--- config.mk ---
export PLATFORM = asap7
export DESIGN_NAME = output_sequencer
export DESIGN_NICKNAME = d
export VERILOG_FILES = /design/src/rtl/output_sequencer.sv
export SDC_FILE = /design/constraint.sdc
export NUM_CORES = 1
export LEC_CHECK = 0
export BUFFER_PORTS_ARGS = -buffer_cell BUFx2_ASAP7_75t_R
export CORE_ASPECT_RATIO = 0.9
export CORE_MARGIN = 2
export CORE_UTILIZATION = 55
export CORNER = WC
export CTS_BUF_LIST = BUFx16f_ASAP7_75t_R
export DETAILED_ROUTE_END_ITERATION = 12
export PLACE_DENSITY = 0.78
export RECOVER_POWER = 100
export SYNTH_ARGS = -nofsm -noshare
export SYNTH_HDL_FRONTEND = slang
export SYNTH_SLANG_ARGS = --single-unit
--- constraint.sdc ---
# times in ps, capacitances in fF
create_clock -name clk -period 540 [get_ports clk]
set_input_delay 81 -clock clk [delete_from_list [all_inputs] [get_ports clk]]
set_output_delay 81 -clock clk [all_outputs]
set_load 1 [all_outputs]
--- src/rtl/output_sequencer.sv ---
// output_sequencer: framed-command controller for the LED output stage.
// A two-byte parser (opcode, operand) feeds a one-cycle execute stage that
// owns the output/enable shadows, the power-up ordering FSM
// (OFF -> SETTLE -> ON, plus TIMEOUT) and the host-silence watchdog.
module output_sequencer #(
    parameter int SETTLE_CYCLES   = 50,
    parameter int WATCHDOG_CYCLES = 5000000
) (
    input  logic       clk,
    input  logic       reset,
    input  logic       rx_valid,
    input  logic [7:0] rx_byte,
    input  logic       rx_frame_end,
    output logic [7:0] out,
    output logic [3:0] out_en,
    output logic       buffer_oe,
    output logic [2:0] status,
    output logic       frame_err
);

    localparam int SCW = $clog2(SETTLE_CYCLES + 1);
    localparam int WCW = $clog2(WATCHDOG_CYCLES + 1);
    localparam logic [SCW-1:0] SETTLE_LAST = SCW'(SETTLE_CYCLES - 1);
    localparam logic [WCW-1:0] WD_LAST     = WCW'(WATCHDOG_CYCLES - 1);

    localparam logic [7:0] OP_SET_OUT = 8'h01;
    localparam logic [7:0] OP_SET_EN  = 8'h02;
    localparam logic [7:0] OP_ENABLE  = 8'h03;
    localparam logic [7:0] OP_DISABLE = 8'h04;

    typedef enum logic [1:0] {P_OP, P_ARG, P_DISCARD} parse_t;
    typedef enum logic [1:0] {PWR_OFF, PWR_SETTLE, PWR_ON, PWR_TIMEOUT} power_t;

    logic       run_reg;

    parse_t     parse_reg;
    logic [7:0] op_reg;
    logic       op_bad_reg;
    logic       extra_reg;
    logic       cmd_valid_reg;
    logic [7:0] cmd_op_reg;
    logic [7:0] cmd_arg_reg;
    logic       perr_reg;

    parse_t     parse_after;
    logic [7:0] op_after;
    logic       bad_after;
    logic       extra_after;
    logic       cmd_fire;
    logic       bad_fire;
    logic       close_err;

    power_t         power_reg;
    logic [SCW-1:0] settle_cnt_reg;
    logic [WCW-1:0] wd_cnt_reg;
    logic [7:0]     out_shadow_reg;
    logic [3:0]     en_shadow_reg;
    logic [7:0]     out_reg;
    logic [3:0]     out_en_reg;
    logic           buffer_oe_reg;
    logic           on_reg;
    logic           timeout_reg;
    logic           sticky_reg;
    logic           frame_err_reg;

    logic       kick;
    logic       do_enable;
    logic       do_disable;
    logic [7:0] out_shadow_next;
    logic [3:0] en_shadow_next;

    // Reset release flag: logic stays idle for the first edge after deassertion.
    always_ff @(posedge clk or negedge reset) begin
        if (!reset) run_reg <= 1'b0;
        else        run_reg <= 1'b1;
    end

    // Byte consumption for this cycle; a coincident frame end is judged on the post-byte state.
    always_comb begin
        parse_after = parse_reg;
        op_after    = op_reg;
        bad_after   = op_bad_reg;
        extra_after = extra_reg;
        cmd_fire    = 1'b0;
        bad_fire    = 1'b0;
        if (rx_valid) begin
            case (parse_reg)
                P_OP: begin
                    parse_after = P_ARG;
                    op_after    = rx_byte;
                    bad_after   = (rx_byte > OP_DISABLE);
                    extra_after = 1'b0;
                end
                P_ARG: begin
                    parse_after = P_DISCARD;
                    cmd_fire    = !op_bad_reg;
                    bad_fire    = op_bad_reg;
                end
                default: extra_after = 1'b1;
            endcase
        end
        // A bad-opcode frame has already been reported, so trailing bytes add nothing.
        close_err = rx_frame_end &&
                    ((parse_after == P_ARG) || (extra_after && !bad_after));
    end

    // Parser registers: hands a complete command or an error strobe to the execute stage.
    always_ff @(posedge clk or negedge reset) begin
        if (!reset) begin
            parse_reg     <= P_OP;
            op_reg        <= 8'h00;
            op_bad_reg    <= 1'b0;
            extra_reg     <= 1'b0;
            cmd_valid_reg <= 1'b0;
            cmd_op_reg    <= 8'h00;
            cmd_arg_reg   <= 8'h00;
            perr_reg      <= 1'b0;
        end else if (run_reg) begin
            parse_reg     <= rx_frame_end ? P_OP : parse_after;
            op_reg        <= op_after;
            op_bad_reg    <= bad_after;
            extra_reg     <= extra_after;
            cmd_valid_reg <= cmd_fire;
            perr_reg      <= bad_fire || close_err;
            if (cmd_fire) begin
                cmd_op_reg  <= op_reg;
                cmd_arg_reg <= rx_byte;
            end
        end
    end

    // Command decode and shadow update values for the execute edge.
    always_comb begin
        kick            = cmd_valid_reg;
        do_enable       = cmd_valid_reg && (cmd_op_reg == OP_ENABLE);
        do_disable      = cmd_valid_reg && (cmd_op_reg == OP_DISABLE);
        out_shadow_next = out_shadow_reg;
        en_shadow_next  = en_shadow_reg;
        if (cmd_valid_reg && (cmd_op_reg == OP_SET_OUT)) out_shadow_next = cmd_arg_reg;
        if (cmd_valid_reg && (cmd_op_reg == OP_SET_EN))  en_shadow_next  = cmd_arg_reg[3:0];
    end

    // Power FSM with registered outputs, settle timer, watchdog and error status.
    always_ff @(posedge clk or negedge reset) begin
        if (!reset) begin
            power_reg      <= PWR_OFF;
            settle_cnt_reg <= '0;
            wd_cnt_reg     <= '0;
            out_shadow_reg <= 8'h00;
            en_shadow_reg  <= 4'h0;
            out_reg        <= 8'h00;
            out_en_reg     <= 4'h0;
            buffer_oe_reg  <= 1'b0;
            on_reg         <= 1'b0;
            timeout_reg    <= 1'b0;
            sticky_reg     <= 1'b0;
            frame_err_reg  <= 1'b0;
        end else if (run_reg) begin
            frame_err_reg  <= perr_reg;
            out_shadow_reg <= out_shadow_next;
            en_shadow_reg  <= en_shadow_next;
            if (perr_reg)           sticky_reg <= 1'b1;
            else if (cmd_valid_reg) sticky_reg <= 1'b0;

            case (power_reg)
                PWR_SETTLE, PWR_ON: begin
                    if (do_disable) begin
                        power_reg      <= PWR_OFF;
                        buffer_oe_reg  <= 1'b0;
                        out_reg        <= 8'h00;
                        out_en_reg     <= 4'h0;
                        on_reg         <= 1'b0;
                        wd_cnt_reg     <= '0;
                        settle_cnt_reg <= '0;
                    end else if (!kick && (wd_cnt_reg == WD_LAST)) begin
                        power_reg      <= PWR_TIMEOUT;
                        buffer_oe_reg  <= 1'b0;
                        out_reg        <= 8'h00;
                        out_en_reg     <= 4'h0;
                        on_reg         <= 1'b0;
                        timeout_reg    <= 1'b1;
                        wd_cnt_reg     <= '0;
                        settle_cnt_reg <= '0;
                    end else begin
                        wd_cnt_reg <= kick ? '0 : wd_cnt_reg + WCW'(1);
                        if ((power_reg == PWR_ON) || (settle_cnt_reg == SETTLE_LAST)) begin
                            power_reg      <= PWR_ON;
                            on_reg         <= 1'b1;
                            out_reg        <= out_shadow_next;
                            out_en_reg     <= en_shadow_next;
                            settle_cnt_reg <= '0;
                        end else begin
                            settle_cnt_reg <= settle_cnt_reg + SCW'(1);
                        end
                    end
                end
                default: begin
                    // OFF and TIMEOUT keep the stage dark; only ENABLE starts a power-up.
                    wd_cnt_reg     <= '0;
                    settle_cnt_reg <= '0;
                    out_reg        <= 8'h00;
                    out_en_reg     <= 4'h0;
                    if (do_enable) begin
                        power_reg     <= PWR_SETTLE;
                        buffer_oe_reg <= 1'b1;
                        timeout_reg   <= 1'b0;
                    end else if (do_disable) begin
                        power_reg   <= PWR_OFF;
                        timeout_reg <= 1'b0;
                    end
                end
            endcase
        end
    end

    assign out       = out_reg;
    assign out_en    = out_en_reg;
    assign buffer_oe = buffer_oe_reg;
    assign status    = {sticky_reg, timeout_reg, on_reg};
    assign frame_err = frame_err_reg;

endmodule

==> flow_metrics.env, run 1 <==
export IMPL_cts_root_buffer="BUFx16f"
export IMPL_start_util_pct=57.3
export IMPL_num_vias=4264
export IMPL_cts_hold_buffers=0
export IMPL_critical_path_class="reg2reg"
export IMPL_cts_tree="built"
export IMPL_ys_warn_count=1
export IMPL_area_delta_synth_final_pct=16.9
export IMPL_wl_m3_um=545
export IMPL_arrival_ps=572
export IMPL_crit_slowest_cell="DFFASRHQNx1"
export IMPL_post_route_util_pct=67.0
export IMPL_portBuffers=28
export IMPL_grt_pass1_vias=3969
export IMPL_antenna_cells=0
export IMPL_combPwrFrac_pct=16.7
export IMPL_min_period_ps=520
export IMPL_synth_distinct_cells=32
export IMPL_place_gp_congestion=0.550
export IMPL_ir_worst_vdd_mv=2.19
export IMPL_multi_input_area_um2=27.1
export IMPL_crit_path_end_kind="flip-flop"
export IMPL_dp_hpwl_um=849
export IMPL_cp_startpoint="wd_cnt_reg[5]"
export IMPL_die_area_um2=223
export IMPL_postRouteAntennaNets=0
export IMPL_status="finished, violations left"
export IMPL_clock_latency_ps=68
export IMPL_p_per_area_nw_per_um2=4670
export IMPL_setup_slack_ps=19.7
export IMPL_drtPass1Iterations=3
export IMPL_worstMarginPinSlew_ps=425
export IMPL_final_common_cell="TIEHIx1"
export IMPL_finClkSkew_ps=5.89
export IMPL_yosys_register_bits=91
export IMPL_crit_chain="OR4x1 -> OR5x1 -> OR4x1 -> AND3x1 -> NAND2x1 -> OAI22x1"
export IMPL_grt_max_degree=60
export IMPL_pwr_share_seq_pct=40.7
export IMPL_clockPowerShare_pct=42.6
export IMPL_path_max_fanout=10
export IMPL_p_int_w=0.000250
export IMPL_via_per_inst=6.73
export IMPL_fin_nets=567
export IMPL_gr_usage_all_layers_pct=6.38
export IMPL_setup_viol=0
export IMPL_timing_final_hold_violations=0
export IMPL_required_ps=592
export IMPL_m4WireLength_um=118
export IMPL_slew_viol_final=60
export IMPL_rsz0062_at_grt="no"
export IMPL_htree_levels=3
export IMPL_grt_pass1_wl_mm=1.90
export IMPL_clock_sinks=91
export IMPL_wl_mm=1.13
export IMPL_hp_class="in2reg"
export IMPL_drive_above_1_share_pct=24.5
export IMPL_seq_area_um2=34.5
export IMPL_fillers=582
export IMPL_drt_wirelength_per_cell_um=1.78
export IMPL_r2r_end="out[6]"
export IMPL_max_cap_viol_count=0
export IMPL_io_pins=29
export IMPL_mostFrequentLayoutCells="TIEHIx1, DFFASRHQNx1, BUFx2"
export IMPL_clk_pin_slew_ps=17
export IMPL_grt_overflow=0
export IMPL_wl_m2_um=438
export IMPL_r2r_cells=6
export IMPL_coreArea_um2=114
export IMPL_p_leak_nw=791
export IMPL_fin_crit_sh_pct=96.3
export IMPL_max_stage_delay_ps=102
export IMPL_swShare_pct=29.9
export IMPL_cp_start_kind="flip-flop"
export IMPL_die_h_um=14.4
export IMPL_p_switching_w=0.000107
export IMPL_endpoint="out[6]"
export IMPL_largest_reg_flops=23
export IMPL_core_rowCount=37
export IMPL_slew_headroom_pct=-32.8
export IMPL_synth_cells=430
export IMPL_rrSetupSlack_ps=20
export IMPL_post_place_ws_ps=14.7
export IMPL_netlist_area_um2=65.5
export IMPL_die_w_um=15.5
export IMPL_violations="slew limit"
export IMPL_avgSynthCellArea_um2=0.152
export IMPL_r2r_start="wd_cnt_reg[5]"
export IMPL_max_freq_mhz=1920
export IMPL_ctsLongestPathBuffers=2
export IMPL_drc_errors=0
export IMPL_cts_inserted_buffers=9
export IMPL_drt_iter0_drc=123
export IMPL_ys_seq_area_share_pct=52.6
export IMPL_crit_top_cell="OR4x1"
Yosys cell counts:
cell / number / area share [%]
AOI211x1: 1 / 0.27
AO221x1: 1 / 0.22
BUFx2: 24 / 2.7
NAND3x1: 2 / 0.49
OR2x2: 11 / 1.5
AND2x2: 33 / 4.4
AO21x1: 30 / 4.0
OA21x2: 14 / 2.2
OR3x1: 23 / 3.1
OA211x2: 3 / 0.53
AND3x2: 1 / 0.16
OR5x1: 7 / 1.2
OR4x1: 10 / 1.6
AND2x4: 1 / 0.22
XOR2x2: 7 / 1.7
AND5x1: 2 / 0.36
OAI22x1: 11 / 2.4
AOI21x1: 11 / 2.0
NOR2x1: 20 / 2.7
AO22x1: 1 / 0.20
OAI21x1: 17 / 3.0
BUFx3: 2 / 0.27
XNOR2x2: 2 / 0.49
INVx1: 39 / 2.6
NAND2x2: 1 / 0.22
NAND2x1: 28 / 3.7
TIEHIx1: 1 / 0.067
BUFx6f: 1 / 0.22
AO32x1: 2 / 0.36
AND3x1: 28 / 3.7
DFFASRHQNx1: 91 / 53
AND4x1: 5 / 0.78
worst min-delay path by stage:
stage,slack [ps],start,endpoint,cells after the start
floorplan,53,reset,buffer_oe,0
global placement,81,out_shadow_reg[4],out_shadow_reg[4],1
detailed placement,83,out_shadow_reg[5],out_shadow_reg[5],1
CTS,47,rx_byte[6],op_reg[6],2
global route,48,rx_byte[7],cmd_arg_reg[7],2
finish,50,rx_byte[7],cmd_arg_reg[7],2
through the flow:
step / total power [W] / cells / area (um^2) / setup TNS (ps) / hold WS, ps
6_report: 0.000358 / 634 / 76.6 / 0 / 50.3
5_1_grt: 0.000370 / 634 / 76.6 / 0 / 48.0
4_1_cts: 0.000361 / 634 / 76.8 / 0 / 47.3
3_5_place_dp: 0.000207 / 618 / 73.5 / 0 / 83.2
3_3_place_gp: 0.000206 / 618 / 73.5 / 0 / 81.3
2_1_floorplan: 0.000194 / 521 / 69.5 / -17.2 / 52.8
cell type report:
cell class	instances	share of cell area (%)
sequential	91	45.0
multi-input combinational	272	35.4
tie	92	5.25
timing repair buffer	50	4.89
clock buffer	9	3.77
tap	74	2.82
inverter	39	2.23
clock inverter	7	0.590
worst max-delay path: cells and delay by family, from the launching register on:
family          cells  cell delay (ps)
flops               1              102
compound gates      1               38
simple gates        5              361
power by group through the flow:
stage	combinational (W)	clock [W]	sequential (W)
after detailed placement	0.0000599	0	0.000147
after global routing	0.0000633	0.000160	0.000147
final	0.0000598	0.000153	0.000146
after CTS	0.0000601	0.000155	0.000146
after floorplan	0.0000489	0	0.000145
after global placement	0.0000588	0	0.000147
layer usage:
layer	share of wire (%)	global-route usage, %	vias to the layer above
M1	-	-	1608
M2	39	15.1	2365
M3	48	12.1	263
M4	10	2.26	26
M5	2.4	1.81	2
M6	0	0	0
M7	0	0	-
cell families (layout without fill, tap and decap cells):
kind of cell / Yosys count / after routing / share of synthesized area (%)
other: 1 / 92 / 0.0668
buffers and inverters: 66 / 105 / 5.76
XOR/XNOR: 9 / 9 / 2.20
flip-flops: 91 / 91 / 52.6
AND/OR/NAND/NOR: 172 / 172 / 24.1
AO/OA/AOI/OAI: 91 / 91 / 15.2
repair_timing:
action	in CTS	in global routing
setup buffers	0	0
setup endpoints to repair	0	4
gates resized for setup	0	1
Note: power is estimated with default switching activity, not from simulation.
==> run 2: changes to the inputs <==
--- a/config.mk
+++ b/config.mk
@@ -12,7 +12,7 @@
 export CORNER = WC
 export CTS_BUF_LIST = BUFx16f_ASAP7_75t_R
 export DETAILED_ROUTE_END_ITERATION = 12
-export PLACE_DENSITY = 0.78
+export PLACE_DENSITY = 0.75
 export RECOVER_POWER = 100
 export SYNTH_ARGS = -nofsm -noshare
 export SYNTH_HDL_FRONTEND = slang
==> constraint.sdc (replaced) <==
# times in ps, capacitances in fF
create_clock -name clk -period 590 [get_ports clk]
set_input_delay 88.5 -clock clk [delete_from_list [all_inputs] [get_ports clk]]
set_output_delay 88.5 -clock clk [all_outputs]
set_load 1 [all_outputs]
==> run 2 against run 1 <==
The flow still finishes with violations (slew limit). Clock-buffer cell count did not move. Fmax fell by 5.0%. Global-route usage fell by 0.067 points. Sequential power fell by 8%. Clock power fell by 9%. Sequential cell count did not move. Power fell by 8.6%. Non-clock buffer count fell by 8. Via count fell by 1.3%. Utilization fell by 0.48 points. Final cell count fell by 1.3%. First-iteration DRC count fell by 41%.
==> flow_metrics.env, run 2 (synthesized netlist as in run 1, its figures left out) <==
export IMPL_status="finished, violations left"
export IMPL_violations="slew limit"
export IMPL_cp_start_kind="flip-flop"
export IMPL_drc_errors=0
export IMPL_cts_tree="built"
export IMPL_fin_nets=559
export IMPL_cts_setup_buffers=0
export IMPL_dp_hpwl_um=809
export IMPL_io_pins=29
export IMPL_p_leak_nw=780
export IMPL_p_per_area_nw_per_um2=4300
export IMPL_rsz0062_at_grt="no"
export IMPL_postRouteAntennaNets=0
export IMPL_coreArea_um2=114
export IMPL_area_delta_synth_final_pct=16.1
export IMPL_antenna_cells=0
export IMPL_fillers=589
export IMPL_die_area_um2=223
export IMPL_cts_resized=0
export IMPL_seq_area_um2=34.5
export IMPL_gr_usage_all_layers_pct=6.31
export IMPL_timing_final_hold_violations=0
export IMPL_multi_input_area_um2=27.2
export IMPL_grt_overflow=0
export IMPL_wl_mm=1.11
export IMPL_drt_iter0_drc=72
export IMPL_grt_pass1_vias=3826
export IMPL_ir_worst_vdd_mv=1.76
export IMPL_max_freq_mhz=1830
export IMPL_die_h_um=14.4
export IMPL_hp_class="in2reg"
export IMPL_cts_hold_buffers=0
export IMPL_drt_wirelength_per_cell_um=1.77
export IMPL_cts_root_buffer="BUFx16f"
export IMPL_largest_reg_flops=23
export IMPL_setup_tns_ps=0
export IMPL_start_util_pct=57.3
export IMPL_cp_startpoint="wd_cnt_reg[0]"
export IMPL_finClkSkew_ps=5.02
export IMPL_slew_viol_final=55
export IMPL_drtPass1Iterations=3
export IMPL_worstMarginPinSlew_ps=366
export IMPL_drive_above_1_share_pct=23.4
export IMPL_setup_viol=0
export IMPL_grt_max_degree=55
export IMPL_critical_path_class="reg2reg"
export IMPL_via_per_inst=6.72
export IMPL_ctsLongestPathBuffers=2
export IMPL_path_max_fanout=11
export IMPL_min_period_ps=547
export IMPL_final_common_cell="TIEHIx1"
export IMPL_core_rowCount=37
export IMPL_portBuffers=28
export IMPL_fin_crit_sh_pct=92.8
export IMPL_hold_start="rx_byte[6]"
export IMPL_cts_inserted_buffers=9
export IMPL_final_area_um2=76.1
export IMPL_mostFrequentLayoutCells="TIEHIx1, DFFASRHQNx1, INVx1"
export IMPL_clock_sinks=91
export IMPL_slew_headroom_pct=-14.5
export IMPL_post_route_util_pct=66.5
export IMPL_num_vias=4208
export IMPL_clk_pin_slew_ps=16
export IMPL_die_w_um=15.5
export IMPL_r2r_start="wd_cnt_reg[0]"
export IMPL_htree_levels=3
export IMPL_grt_pass1_wl_mm=1.86
export IMPL_place_gp_congestion=0.541
export IMPL_max_cap_viol_count=0
export IMPL_required_ps=646
export IMPL_crit_path_end_kind="flip-flop"
export IMPL_postPlaceCellArea_um2=72.9
export IMPL_arrival_ps=603
export IMPL_clock_latency_ps=66
==> run 2: cell count changes in the layout (fill, tap and decap cells not counted) <==
cell     change
INVx2        -1
NAND2x2      +1
NAND2x1      -1
INVx1        +1
BUFx2        -7
BUFx3        -1
==> run 2: critical path: stages, from the launching register on <==
cell and delay, ps:
DFFASRHQNx1 113, OR4x1 66, OR5x1 77, OR4x1 67, AND3x1 34, AO21x1 70
BUFx2 68, AND2x2 40
==> run 2: routing by layer <==
| metal | wire length [um] | track usage [%] |
|---|---|---|
| M2 | 463 | 15.4 |
| M3 | 506 | 11.2 |
| M4 | 105 | 2.40 |
| M5 | 33 | 2.17 |
| M6 | 0 | 0 |
| M7 | 0 | 0 |
==> run 2: layout make-up <==
cell class / count / share of cell area [%]
inverters: 39 / 2.24
multi-input cells: 272 / 35.8
repair buffers: 42 / 4.14
clock buffers: 9 / 3.80
well taps: 74 / 2.84
flip-flops and latches: 91 / 45.4
tie cells: 92 / 5.29
clock inverters: 7 / 0.575
==> run 2: power by group <==
part / switching [W] / internal, W
combinational: 0.0000293 / 0.0000244
clock: 0.0000548 / 0.0000846
sequential: 0.0000138 / 0.000120
total: 0.0000979 / 0.000229
==> run 2: path summary, 6_finish.rpt <==
path / end / slack (ps) / cells past startpoint
min in group asynchronous: out[2] / 74 / 1
max in group asynchronous: wd_cnt_reg[6] / 242 / 2
min: cmd_arg_reg[6] / 58 / 2
max: wd_cnt_reg[22] / 43 / 7
min reg2reg: out_shadow_reg[5] / 82 / 1
max reg2reg: wd_cnt_reg[22] / 43 / 7
==> run 2: stage by stage <==
stage               hold slack (ps)  setup WS [ps]  cells  total power, W
detailed placement             82.6           60.7    610        0.000189
floorplan                      60.3           27.2    521        0.000178
global route                   55.9           29.7    626        0.000339
finish                         58.3           42.5    626        0.000327
CTS                            49.3           59.0    626        0.000330
global placement               81.2           70.7    610        0.000188
